File: config.mk
export PLATFORM = ihp-sg13g2
export DESIGN_NAME = uart_rx_os16
export DESIGN_NICKNAME = d
export VERILOG_FILES = /design/src/rtl/uart_pkg.sv /design/src/rtl/uart_os_tick_gen.sv /design/src/rtl/uart_rx_os16.sv
export SDC_FILE = /design/constraint.sdc
export NUM_CORES = 1
export LEC_CHECK = 0
export CAP_MARGIN = 15
export CORE_MARGIN = 25
export CORE_UTILIZATION = 65
export CTS_CLUSTER_SIZE = 4
export DETAILED_ROUTE_END_ITERATION = 8
export DONT_BUFFER_PORTS = 1
export PLACE_DENSITY = 0.84
export SLEW_MARGIN = 30
export SYNTH_ARGS = -nofsm -noshare
export SYNTH_HDL_FRONTEND = slang
export SYNTH_SLANG_ARGS = --single-unit
File: constraint.sdc
create_clock -name clk -period 3.4 [get_ports clk]
set_clock_uncertainty 0.1 [all_clocks]
set_input_delay 0.51 -clock clk [delete_from_list [all_inputs] [get_ports clk]]
set_output_delay 0.51 -clock clk [all_outputs]
set_load 0.03 [all_outputs]
File: src/rtl/uart_pkg.sv
// uart_pkg: shared receive-state encoding and oversampling constants.
// Revision 1.0
`default_nettype none

package uart_pkg;

  typedef enum logic [2:0] {
    IDLE   = 3'd0,
    START  = 3'd1,
    DATA   = 3'd2,
    PARITY = 3'd3,
    STOP   = 3'd4
  } state_t;

  localparam int OS_RATE   = 16;
  localparam int MID_LO    = 7;
  localparam int MID_HI    = 9;
  localparam int DATA_BITS = 8;

endpackage

`default_nettype wire

File: src/rtl/uart_os_tick_gen.sv
// uart_os_tick_gen: oversample tick, one pulse every max(div,1) clk cycles.
// Revision 1.0
`default_nettype none

module uart_os_tick_gen (
  input  logic        clk,
  input  logic        rst,
  input  logic        clr,
  input  logic [15:0] div,
  output logic        tick
);

  logic [15:0] cnt;
  logic [15:0] last;

  // A zero divisor behaves like 1: tick every cycle.
  assign last = (div == 16'd0) ? 16'd0 : div - 16'd1;
  assign tick = (cnt == last);

  always_ff @(posedge clk) begin
    if (rst || clr) begin
      cnt <= 16'd0;
    end else if (tick) begin
      cnt <= 16'd0;
    end else begin
      cnt <= cnt + 16'd1;
    end
  end

endmodule

`default_nettype wire

File: src/rtl/uart_rx_os16.sv
// uart_rx_os16: 16x oversampled UART receiver with majority vote and valid/ack holding register.
// Revision 1.0
`default_nettype none

module uart_rx_os16 #(
  parameter int OS_RATE   = uart_pkg::OS_RATE,
  parameter bit PARITY_EN = 1'b1
) (
  input  logic        clk,
  input  logic        rst,
  input  logic        rx_in,
  input  logic [15:0] baud_rate,
  input  logic        rx_ack,
  output logic [7:0]  rx_data,
  output logic        rx_valid,
  output logic        parity_bit_error,
  output logic        stop_bit_error,
  output logic        overrun,
  output logic        rx_busy
);

  import uart_pkg::*;

  localparam int SUB_W = $clog2(OS_RATE);
  localparam int BIT_W = $clog2(DATA_BITS);

  state_t               state;
  state_t               state_nxt;
  logic                 sync1;
  logic                 sync2;
  logic                 rxs;
  logic                 rxs_prev;
  logic                 start_det;
  logic [15:0]          div_q;
  logic                 tick;
  logic [SUB_W-1:0]     sub;
  logic [SUB_W-1:0]     sub_idx;
  logic                 at_hi;
  logic                 samp_lo;
  logic                 samp_mid;
  logic                 vote;
  logic [BIT_W-1:0]     bit_idx;
  logic [DATA_BITS-1:0] shreg;
  logic                 perr;
  logic                 done;

  assign rxs = sync2;

  always_ff @(posedge clk) begin
    if (rst) begin
      sync1    <= 1'b1;
      sync2    <= 1'b1;
      rxs_prev <= 1'b1;
    end else begin
      sync1    <= rx_in;
      sync2    <= sync1;
      rxs_prev <= sync2;
    end
  end

  assign start_det = (state == IDLE) && rxs_prev && !rxs;

  always_ff @(posedge clk) begin
    if (rst) begin
      div_q <= 16'd1;
    end else if (start_det) begin
      div_q <= (baud_rate == 16'd0) ? 16'd1 : baud_rate;
    end
  end

  uart_os_tick_gen u_tick (
    .clk  (clk),
    .rst  (rst),
    .clr  (start_det),
    .div  (div_q),
    .tick (tick)
  );

  // sub holds the previous sub-tick; the tick now being taken is sub+1, so the
  // first tick after start detection is sub-tick 1 of the start bit.
  assign sub_idx = sub + SUB_W'(1);
  assign at_hi   = tick && (sub_idx == SUB_W'(MID_HI));
  assign vote    = (samp_lo & samp_mid) | (samp_lo & rxs) | (samp_mid & rxs);
  assign done    = (state == STOP) && at_hi;

  always_ff @(posedge clk) begin
    if (rst) begin
      state <= IDLE;
    end else begin
      state <= state_nxt;
    end
  end

  always_comb begin
    state_nxt = state;
    case (state)
      IDLE:    if (start_det) state_nxt = START;
      START:   if (at_hi) state_nxt = vote ? IDLE : DATA;
      DATA:    if (at_hi && bit_idx == BIT_W'(DATA_BITS - 1))
                 state_nxt = PARITY_EN ? PARITY : STOP;
      PARITY:  if (at_hi) state_nxt = STOP;
      STOP:    if (at_hi) state_nxt = IDLE;
      default: state_nxt = IDLE;
    endcase
  end

  always_ff @(posedge clk) begin
    if (rst) begin
      sub      <= '0;
      bit_idx  <= '0;
      shreg    <= '0;
      perr     <= 1'b0;
      samp_lo  <= 1'b1;
      samp_mid <= 1'b1;
    end else begin
      if (start_det) begin
        sub     <= '0;
        bit_idx <= '0;
        perr    <= 1'b0;
      end else if (tick) begin
        sub <= sub_idx;
      end
      if (tick && sub_idx == SUB_W'(MID_LO))     samp_lo  <= rxs;
      if (tick && sub_idx == SUB_W'(MID_LO + 1)) samp_mid <= rxs;
      if (state == DATA && at_hi) begin
        shreg   <= {vote, shreg[DATA_BITS-1:1]};
        bit_idx <= bit_idx + BIT_W'(1);
      end
      if (state == PARITY && at_hi) perr <= (^shreg) ^ vote;
    end
  end

  // A same-cycle ack frees the holding register, so the new frame loads cleanly.
  always_ff @(posedge clk) begin
    if (rst) begin
      rx_data          <= 8'd0;
      rx_valid         <= 1'b0;
      parity_bit_error <= 1'b0;
      stop_bit_error   <= 1'b0;
      overrun          <= 1'b0;
      rx_busy          <= 1'b0;
    end else begin
      rx_busy <= (state_nxt != IDLE);
      if (done && (!rx_valid || rx_ack)) begin
        rx_data          <= shreg;
        parity_bit_error <= perr;
        stop_bit_error   <= !vote;
        rx_valid         <= 1'b1;
      end else if (done) begin
        overrun <= 1'b1;
      end else if (rx_ack && rx_valid) begin
        rx_valid <= 1'b0;
      end
    end
  end

endmodule

`default_nettype wire
== After elaboration in Yosys (flattened, before gate mapping) ==
Index checks and enable logic that the tools add are counted.
Cells by class
  $add $sub $neg: 4
  multipliers: 0
  div/mod/pow operators: 0
  magnitude comparators: 0
  equality and inequality tests: 10
  shifts and indexed selects: 0
  mux-type cells: 16
  bitwise gates (word level): 7
  reduce and logical (&&, ||, !) cells: 28
Operators with widths (count)
  $logic_not 16->1: 2
  $mux 16: 2
  $mux 3: 7
  $add 16x1->16 const B: 1
  $eq 16x16->1: 1
  $sub 16x1->16 const B: 1
  $pmux 3 s5: 1
  $logic_and 1x1->1: 11
  $eq 4x4->1 const B: 2
  $reduce_xor 8->1: 1
  $eq 3x2->1 const B: 2
  $eq 3x3->1 const B: 2
  $reduce_bool 2->1: 3
  $mux 1: 5
  $add 4x1->4 const B: 1
  $eq 4x3->1 const B: 1
  $reduce_and 2->1: 2
  $reduce_or 2->1: 2
  $add 3x1->3 const B: 1
  $and 1x1->1: 3
  $eq 3x1->1 const B: 1
  $logic_not 1->1: 3
  $logic_not 3->1: 1
  $reduce_bool 3->1: 1
  other kinds (6): 8
Word-level totals
  bits in registers: 69
  bits in latches: 0
  RAM bits: 0
  ROM bits: 0
  output and inout port bits: 13
  word-level logic and storage cells: 83
  memories kept: 0

== Logic depth before layout (Yosys ltp) ==
Gate-level depths: netlist of run 1.
  depth in word-level cells: 8
  depth in mapped cells: 13

== Hierarchy ==
Synthesis of run 1 repeated with hierarchy kept, for this count alone.
Unflattened totals
  cell total of the unflattened synthesis: 475
  area total of the unflattened synthesis: 7319.2 µm²
By module, submodules not included
  uart_rx_os16: instances 1, cells an instance 262, area an instance 4521.5 µm², seq. area each 2596.4 µm²
  uart_os_tick_gen: instances 1, cells an instance 213, area an instance 2797.7 µm², seq. area each 783.8 µm²

== Worst setup path before layout of run 1 ==
No wires, ideal clock.
  path type: flip-flop to flip-flop
  start: reg div_q[6]
  end: reg rx_data[5]
  library setup time: 117 ps
  arrival: 1852 ps
  required time: 3183 ps
  slack: 1331 ps
  cell stages (with the launch flop): 11
  path buffers: 1
  clock period less this slack: 2069 ps
  cell sequence: dfrbpq_1 nor4_2 nand4_1 nor2_1 mux2_1 nor4_2 and4_2 nand4_1 buf_4 mux2_1 and2_1
On the way
  cells in the longest elaborated chain, start to end: 6
  elaborated cells on any way between the ends: 7
Ends and longest elaborated chain
  start, declared: line uart_rx_os16.sv:34  | logic [15:0] div_q;
  start signal, assigned: line uart_rx_os16.sv:67  | div_q <= (baud_rate == 16'd0) ? 16'd1 : baud_rate;
  $sub 16x1->16 or $logic_not 16->1 (tied branches): line uart_os_tick_gen.sv:17  | assign last = (div == 16'd0) ? 16'd0 : div - 16'd1;
  $mux 16 (*): line uart_os_tick_gen.sv:17
  $eq 16x16->1 (*): line uart_os_tick_gen.sv:18  | assign tick = (cnt == last);
  $logic_and 1x1->1 (*): line uart_rx_os16.sv:82  | assign at_hi = tick && (sub_idx == SUB_W'(MID_HI));
  $logic_and 1x1->1 (*): line uart_rx_os16.sv:84  | assign done = (state == STOP) && at_hi;
  $logic_and 1x1->1 (*): line uart_rx_os16.sv:144  | if (done && (!rx_valid || rx_ack)) begin
  end signal, assigned: line uart_rx_os16.sv:145  | rx_data <= shreg;
  end, declared: line uart_rx_os16.sv:14  | output logic [7:0] rx_data,
Every way passes the cells marked *; elsewhere a longest branch is shown, timed or not.
A chain may end at the register's enable or synchronous reset.

== Final worst setup path of run 1 ==
  start: reg div_q[5]
  end: reg rx_data[2]
Same word-level chain as after synthesis.

==> impl_metrics.env, run 1 <==
export IMPL_cts_root_buf="buf_4"
export IMPL_synth_compound_area_frac=0.0630
export IMPL_r2r_start="div_q[5]"
export IMPL_hold_start="rst"
export IMPL_clk_latency_ps=330
export IMPL_post_drt_wl_per_cell_um=22.8
export IMPL_tightest_slew_ps=438
export IMPL_fp_dieW_um=157
export IMPL_core_region_area_mm2=0.0108
export IMPL_viasPerCell=6.01
export IMPL_gp_congestion=0.474
export IMPL_grt_ovfl_total=0
export IMPL_p_leak_nw=213
export IMPL_avgSynthCellArea_um2=16.1
export IMPL_p_int_mw=1.60
export IMPL_p_clk_frac=0.292
export IMPL_synth_area_mux_share=0.0637
export IMPL_seq_area_mm2=0.00338
export IMPL_place_ws_ps=688
export IMPL_grt_pass1_wl_mm=19.4
export IMPL_sw_frac_of_total=0.203
export IMPL_clock_path_buffers=2
export IMPL_power_share_sequential=0.592
export IMPL_ys_seq_elements=69
export IMPL_clkSinkCount=69
export IMPL_cts_buffers=17
export IMPL_tns_ps=0
export IMPL_crit_type="reg -> reg"
export IMPL_min_path_type="in -> reg"
export IMPL_syn_area_mm2=0.00740
export IMPL_cts_setup_buffers=0
export IMPL_max_freq_mhz=364
export IMPL_fin_cells=530
export IMPL_layout_drive_gt1_share=0.0415
export IMPL_drcViolationCount=0
export IMPL_finalSetupViolCount=0
export IMPL_start_util=0.684
export IMPL_p_sw_mw=0.409
export IMPL_grt_antenna_before_repair=0
export IMPL_drt_initial_drc_count=289
export IMPL_grt_max_degree=33
export IMPL_dr_pass1_iters=4
export IMPL_multi_input_area_mm2=0.00357
export IMPL_cts_max_level=4
export IMPL_finalMaxSlewViolations=0
export IMPL_drt_total_wl_mm=12.1
export IMPL_cts_repair_resized=0
export IMPL_timing_final_crit_share=0.808
export IMPL_critPathLaunch="div_q[5]"
export IMPL_via_count=3184
export IMPL_violations="fanout limit"
export IMPL_path_cells="nor2_1 -> nand4_1 -> nor2_1 -> mux2_1 -> nor4_2 -> and4_2 -> nand4_1 -> buf_1 -> mux2_1 -> and2_1"
export IMPL_final_cell_mix="dfrbpq_1 (69), tiehi (69), nand2_1 (48)"
export IMPL_hold_viol_final=0
export IMPL_ios=33
export IMPL_fill_cells=471
export IMPL_nets=541
export IMPL_cts_clk_slew_worst_paths_ps=30
export IMPL_synth_seq_area_share=0.457
export IMPL_path_max_fanout=8
export IMPL_pwr_share_comb=0.115
export IMPL_dieHeight_um=157
export IMPL_rows=27
export IMPL_area_growth_pct=9.41
export IMPL_synth_xor_area_share=0.0725
export IMPL_irDropWorstVdd_v=0.00351
export IMPL_diodes=0
export IMPL_n_tap_cell=0
export IMPL_period_minus_slack_ps=2750
export IMPL_postCtsHoldBufs=0
export IMPL_cts_tree="done"
export IMPL_crit_required_ps=3510
export IMPL_end_kind="flip-flop"
export IMPL_p_per_area_mw_per_mm2=248
export IMPL_dieArea_mm2=0.0246
export IMPL_yosysWarningCount=1
export IMPL_fin_ws_ps=652
export IMPL_worstPathArrival_ps=2860
export IMPL_drv_cap=0
export IMPL_hpwl_mm=9.42
export IMPL_cpMaxStageDelayCell="nand4_1"
export IMPL_ant_nets=0
export IMPL_grt_setup_unrepaired="no"
export IMPL_placedCellCount=502
export IMPL_synthSimpleGateAreaFrac=0.283
export IMPL_status="finished, violations left"
export IMPL_grt_usage=0.0705
export IMPL_cp_start_kind="flip-flop"
export IMPL_cpPeakStageDelay_ps=320
export IMPL_grt_pass1_vias=3008
export IMPL_io_buffers=0
export IMPL_synth_cell_type_count=33
export IMPL_synth_comb_area_leader="simple AND/OR/NAND/NOR gates"
export IMPL_whs_ps=132
export IMPL_synth_ff_type="dfrbpq_1"
export IMPL_drv_fanout=1
export IMPL_syn_inst=460
export IMPL_relSlewSlack=0.825
-- area by class of cell --
class                   count  area share
inverters                  14     0.00941
flip-flops and latches     69       0.417
repair buffers             17      0.0152
multi-input cells         333       0.441
tie cells                  69      0.0618
clock buffers              17      0.0484
clock inverters            11     0.00739
-- cells by family (layout without fill, tap and decap cells) --
logic type,after synthesis,after routing
and+or+nand+nor,222,222
DFF,69,69
buffers and inverters,57,59
AOI/OAI and AO/OA,48,48
xor gates and xnor gates,37,37
muxes,26,26
other,1,69
-- stage by stage --
| step | area [um2] | total power, mW | utilization |
|---|---|---|---|
| finish | 8100 | 2.01 | 0.748 |
| global route | 8100 | 2.09 | 0.748 |
| CTS | 8100 | 2.02 | 0.748 |
| detailed placement | 7650 | 1.43 | 0.707 |
| global placement | 7650 | 1.42 | 0.707 |
| floorplan | 7900 | 1.41 | - |
-- synthesized netlist by cell type (3+ instances only) --
library cell / n / share of area
a221oi_1: 3 / 0.0059
or2_1: 8 / 0.0098
and2_1: 25 / 0.031
and4_1: 7 / 0.014
nand2_1: 48 / 0.047
buf_1: 30 / 0.029
nand3_1: 19 / 0.023
nand2b_1: 5 / 0.0061
o21ai_1: 13 / 0.016
buf_2: 8 / 0.0098
nand4_1: 21 / 0.031
a21o_1: 3 / 0.0051
mux2_1: 26 / 0.064
nor2_1: 30 / 0.029
nand3b_1: 6 / 0.010
xor2_1: 16 / 0.031
buf_4: 4 / 0.0078
inv_1: 14 / 0.010
a21oi_1: 27 / 0.033
or3_1: 7 / 0.012
or4_1: 5 / 0.0098
nor2b_1: 14 / 0.017
nor3_1: 11 / 0.013
nor4_2: 3 / 0.0088
xnor2_1: 21 / 0.041
dfrbpq_1: 69 / 0.46
nor4_1: 9 / 0.013
-- layer usage --
layer | global-route usage | wire length [um] | vias to the layer above
Metal5 | 0 | 2 | -
Metal4 | 0.00150 | 749 | 2
Metal3 | 0.0981 | 4660 | 117
Metal2 | 0.194 | 6670 | 1374
Metal1 | - | - | 1691
-- power groups by stage --
stage	clock (mW)	sequential [mW]	combinational (mW)
global route	0.633	1.20	0.260
detailed placement	0	1.20	0.227
finish	0.587	1.19	0.232
CTS	0.600	1.19	0.229
global placement	0	1.20	0.217
floorplan	0	1.17	0.239
-- worst paths after layout --
check	depth (start not counted)	end	slack [ps]
setup / recovery	10	rx_data[2]	650
hold / removal	1	rx_valid	130
setup reg to reg	10	rx_data[2]	650
hold reg to reg	1	rxs	190
-- registers in the layout, summed over array words and instances (netlist names) --
register	count
bit_idx	3
div_q	16
overrun	1
parity_bit_error	1
perr	1
rx_busy	1
rx_data	8
rx_valid	1
rxs	1
rxs_prev	1
samp_lo	1
samp_mid	1
shreg	8
state	3
stop_bit_error	1
sub	4
sync1	1
u_tick.cnt	16
-- critical path: cells and delay by family (launching register included) --
| kind | cells | cell delay, ps |
|---|---|---|
| AND/OR/NAND/NOR | 7 | 1660 |
| multiplexers | 2 | 400 |
| flip-flops | 1 | 210 |
| buffers and inverters | 1 | 250 |
Power figures use the tool's default switching activity.
==> run 2, diff against run 1 <==
- CORE_UTILIZATION: 65 -> 57
- PLACE_DENSITY: 0.84 -> 0.78
- clock period: 3.4 -> 2.5 ns (I/O delays scaled with it)
==> impl_metrics.env, run 2 (same netlist as run 1, synthesis figures left out) <==
export IMPL_status="finished, violations left"
export IMPL_violations="fanout limit"
export IMPL_cpMaxStageDelayCell="and4_2"
export IMPL_path_max_fanout=8
export IMPL_p_leak_nw=297
export IMPL_reg2reg_depth=10
export IMPL_grt_ovfl_total=0
export IMPL_drv_fanout=1
export IMPL_dr_pass1_iters=5
export IMPL_power_mw=2.78
export IMPL_grt_pass1_wl_mm=20.8
export IMPL_drv_cap=0
export IMPL_finalSetupViolCount=0
export IMPL_drcViolationCount=0
export IMPL_clkSinkCount=69
export IMPL_p_per_area_mw_per_mm2=334
export IMPL_grt_usage=0.0692
export IMPL_dieArea_mm2=0.0269
export IMPL_cpPeakStageDelay_ps=300
export IMPL_crit_end="sub[3]"
export IMPL_finalMaxSlewViolations=0
export IMPL_rows=29
export IMPL_viasPerCell=5.97
export IMPL_cts_clk_slew_worst_paths_ps=30
export IMPL_io_buffers=0
export IMPL_tightest_slew_ps=455
export IMPL_diodes=0
export IMPL_worstPathArrival_ps=2460
export IMPL_end_kind="flip-flop"
export IMPL_core_region_area_mm2=0.0124
export IMPL_area_growth_pct=12.3
export IMPL_n_tap_cell=0
export IMPL_path_cells="nor4_2 -> and4_2 -> a21oi_1 -> or3_1 -> a221oi_1 -> and4_2 -> buf_1 -> nand4_1 -> xnor2_1 -> nor3_1"
export IMPL_drt_total_wl_mm=13.2
export IMPL_hold_viol_final=0
export IMPL_period_minus_slack_ps=2360
export IMPL_cts_buffers=17
export IMPL_via_count=3273
export IMPL_timing_final_crit_share=0.944
export IMPL_r2r_end="sub[3]"
export IMPL_drt_initial_drc_count=265
export IMPL_post_drt_wl_per_cell_um=24.1
export IMPL_tns_ps=0
export IMPL_dieHeight_um=164
export IMPL_relSlewSlack=0.819
export IMPL_grt_setup_unrepaired="no"
export IMPL_cts_tree="done"
export IMPL_grt_antenna_before_repair=0
export IMPL_cts_max_level=4
export IMPL_grt_max_degree=17
export IMPL_min_path_type="in -> reg"
export IMPL_critPathLaunch="div_q[6]"
export IMPL_crit_type="reg -> reg"
export IMPL_clock_path_buffers=2
export IMPL_final_cell_mix="dfrbpq_1 (69), tiehi (69), nand2_1 (48)"
export IMPL_crit_required_ps=2600
export IMPL_irDropWorstVdd_v=0.00341
export IMPL_layout_drive_gt1_share=0.0529
export IMPL_reg2reg_slack_ps=140
export IMPL_cp_start_kind="flip-flop"
export IMPL_ios=33
export IMPL_clk_latency_ps=340
export IMPL_max_freq_mhz=424
export IMPL_hpwl_mm=9.70
export IMPL_r2r_start="div_q[6]"
export IMPL_fill_cells=607
export IMPL_grt_pass1_vias=3177
export IMPL_nets=559
export IMPL_ant_nets=0
export IMPL_fp_dieW_um=164
export IMPL_gp_congestion=0.474
export IMPL_crit_top_cell="and4_2"
export IMPL_cts_root_buf="buf_4"
export IMPL_start_util=0.596
export IMPL_reg_largest_list="div_q: 16 flops, u_tick.cnt: 16 flops"
[run 2: cell types whose count changed in the layout (fill, tap and decap cells not counted), sizes merged]
cell,delta
dlygate4sd3,+7
buf,+11
[run 2: where the power goes]
group          switching (mW)  internal [mW]
clock                   0.321          0.495
combinational           0.202          0.143
sequential             0.0592           1.56
[run 2: per-layer routing]
layer | up-vias | GRT usage | wire [um]
Metal1 | 1718 | - | -
Metal2 | 1431 | 0.182 | 7190
Metal3 | 124 | 0.101 | 5270
Metal4 | 0 | 0.00426 | 721
Metal5 | - | 0 | 0
[run 2: cell type report]
type / instances / area, um2 / area share
Multi-Input combinational cell: 333 / 3570 / 0.430
Clock inverter: 11 / 59.9 / 0.00720
Timing Repair Buffer: 35 / 334 / 0.0402
Inverter: 14 / 76.2 / 0.00917
Sequential cell: 69 / 3380 / 0.407
Tie cell: 69 / 501 / 0.0602
Clock buffer: 17 / 392 / 0.0471
[run 2: through the flow]
stage                     hold slack, ps  cell area [um2]  std cells  setup WS, ps   util
after global routing                13.4             8310        548          2.90  0.669
final                               45.4             8310        548           139  0.669
after floorplan                      166             7900        528           431      -
after global placement               174             7680        506           112  0.618
after CTS                           34.2             8240        541          75.6  0.664
after detailed placement             175             7680        506          86.7  0.618
[run 2: worst min path at each step]
stage | start | endpoint | slack (ps) | cells past startpoint
floorplan | sync1 | rxs | 170 | 1
global placement | sync1 | rxs | 170 | 1
detailed placement | sync1 | rxs | 170 | 1
CTS | rx_in | sync1 | 30 | 1
global route | rx_in | sync1 | 10 | 1
finish | rst | rxs_prev | 50 | 1
[run 2: timing repair]
action / CTS / global route
setup buffers: 0 / 6
setup endpoints to repair: 0 / 25
gates resized for setup: 0 / 3
hold buffers: 7 / 0
hold endpoints to repair: 3 / 0
[run 2: critical path, delay by kind of cell (launching register included)]
kind	cells	cell delay, ps
simple gates	6	1270
compound gates	2	290
buf+inv	1	200
xor+xnor	1	130
flops	1	230
==> run 3, diff against run 2 <==
- HOLD_SLACK_MARGIN: not set -> 0.1
==> impl_metrics.env, run 3 (same netlist as run 1, synthesis figures left out) <==
export IMPL_period_minus_slack_ps=2340
export IMPL_finalSetupViolCount=0
export IMPL_gp_congestion=0.474
export IMPL_drcViolationCount=0
export IMPL_start_util=0.596
export IMPL_dieHeight_um=164
export IMPL_drt_initial_drc_count=286
export IMPL_layout_drive_gt1_share=0.0534
export IMPL_cts_buffers=17
export IMPL_ios=33
export IMPL_via_count=3372
export IMPL_sw_frac_of_total=0.210
export IMPL_clk_latency_ps=340
export IMPL_grt_max_degree=30
export IMPL_finalMaxSlewViolations=0
export IMPL_drv_fanout=1
export IMPL_whs_ps=119
export IMPL_tns_ps=0
export IMPL_post_drt_wl_per_cell_um=23.5
export IMPL_p_int_mw=2.21
export IMPL_fp_dieW_um=164
export IMPL_worstPathArrival_ps=2460
export IMPL_min_path_type="in -> reg"
export IMPL_power_share_sequential=0.578
export IMPL_cts_root_buf="buf_4"
export IMPL_drv_cap=0
export IMPL_grt_setup_unrepaired="no"
export IMPL_hold_viol_final=0
export IMPL_grt_ovfl_total=0
export IMPL_nets=573
export IMPL_timing_final_crit_share=0.934
export IMPL_grt_pass1_wl_mm=21.0
export IMPL_p_sw_mw=0.586
export IMPL_cts_clk_slew_worst_paths_ps=30
export IMPL_crit_required_ps=2620
export IMPL_p_clk_frac=0.292
export IMPL_area_growth_pct=14.9
export IMPL_viasPerCell=6.00
export IMPL_path_max_fanout=8
export IMPL_irDropWorstVdd_v=0.00301
export IMPL_tightest_slew_ps=457
export IMPL_final_cell_mix="dfrbpq_1 (69), tiehi (69), nand2_1 (48)"
export IMPL_diodes=0
export IMPL_rows=29
export IMPL_grt_antenna_before_repair=0
export IMPL_worstHoldEndpoint="bit_idx[1]"
export IMPL_cts_tree="done"
export IMPL_clock_path_buffers=2
export IMPL_hold_depth=2
export IMPL_fill_cells=596
export IMPL_status="finished, violations left"
export IMPL_reg2reg_depth=11
export IMPL_reg2reg_slack_ps=160
export IMPL_drt_total_wl_mm=13.2
export IMPL_fin_ws_ps=164
export IMPL_n_tap_cell=0
export IMPL_p_per_area_mw_per_mm2=328
export IMPL_p_leak_nw=288
export IMPL_end_kind="flip-flop"
export IMPL_grt_pass1_vias=3224
export IMPL_dr_pass1_iters=4
export IMPL_io_buffers=0
export IMPL_grt_usage=0.0697
export IMPL_hpwl_mm=9.70
export IMPL_clkSinkCount=69
export IMPL_hold_start="rst"
export IMPL_pwr_share_comb=0.130
export IMPL_r2r_end="rx_data[6]"
export IMPL_max_freq_mhz=428
export IMPL_cts_max_level=4
export IMPL_dieArea_mm2=0.0269
export IMPL_ant_nets=0
export IMPL_crit_type="reg -> reg"
export IMPL_place_ws_ps=86.7
export IMPL_core_region_area_mm2=0.0124
export IMPL_violations="fanout limit"
export IMPL_r2r_start="div_q[0]"
export IMPL_cp_start_kind="flip-flop"
export IMPL_reg_largest_list="div_q: 16 flops, u_tick.cnt: 16 flops"
export IMPL_relSlewSlack=0.818
==> run 3: cell count changes in the layout (fill, tap and decap cells not counted), sizes merged <==
cell	previous run	this run
buf	45	49
dlygate4sd3	7	17
==> run 3: power by group through the flow <==
stage          combinational (mW)  sequential (mW)  clock [mW]
4_1_cts                     0.336             1.62       0.829
6_report                    0.362             1.62       0.816
2_1_floorplan               0.325             1.59           0
3_5_place_dp                0.312             1.63           0
5_1_grt                     0.393             1.62       0.885
3_3_place_gp                0.303             1.63           0
==> run 3: per-layer routing <==
layer / part of all wire / GRT usage / wire length, um
Metal2: 0.55 / 0.183 / 7270
Metal3: 0.39 / 0.102 / 5220
Metal4: 0.055 / 0.00341 / 728
Metal5: 0.00053 / 0 / 7
==> run 3: worst max-delay path by stage <==
stage | to | from | slack (ps) | depth (start not counted)
final | rx_data[6] | div_q[0] | 160 | 11
after detailed placement | rx_data[0] | div_q[15] | 90 | 10
after CTS | rx_data[0] | div_q[6] | 80 | 10
after floorplan | rx_data[5] | div_q[6] | 430 | 10
after global placement | rx_data[3] | div_q[15] | 110 | 10
after global routing | rx_data[6] | div_q[0] | 20 | 12
==> run 3: area by class of cell <==
class                           count  area, um2  area share
Clock buffer                       17        392      0.0461
Inverter                           14       76.2     0.00896
Clock inverter                     11       59.9     0.00704
Sequential cell                    69       3380       0.397
Multi-Input combinational cell    333       3570       0.420
Tie cell                           69        501      0.0589
Timing Repair Buffer               49        528      0.0621
==> run 3: what timing repair did <==
item                                    CTS  global route
resized for setup                         0             4
endpoints found under the setup margin    0            25
hold endpoints to repair                 29             0
setup buffers                             0             6
hold buffers                             17             0
==> run 3: worst max-delay path: stages, from the launching register on <==
cell      delay, ps
dfrbpq_1        230
nor4_2          190
buf_1           120
nand2_1         190
or3_1           210
a221oi_1        140
and4_1          200
and4_2          240
nand4_1         170
buf_1           180
mux2_1          170
and2_1           90
==> run 3: per-stage QoR <==
stage	cells	power [mW]	util	instance area [um2]
floorplan	528	1.91	-	7900
global placement	506	1.93	0.618	7680
detailed placement	506	1.94	0.618	7680
CTS	551	2.78	0.677	8410
global route	562	2.90	0.685	8510
finish	562	2.79	0.685	8510
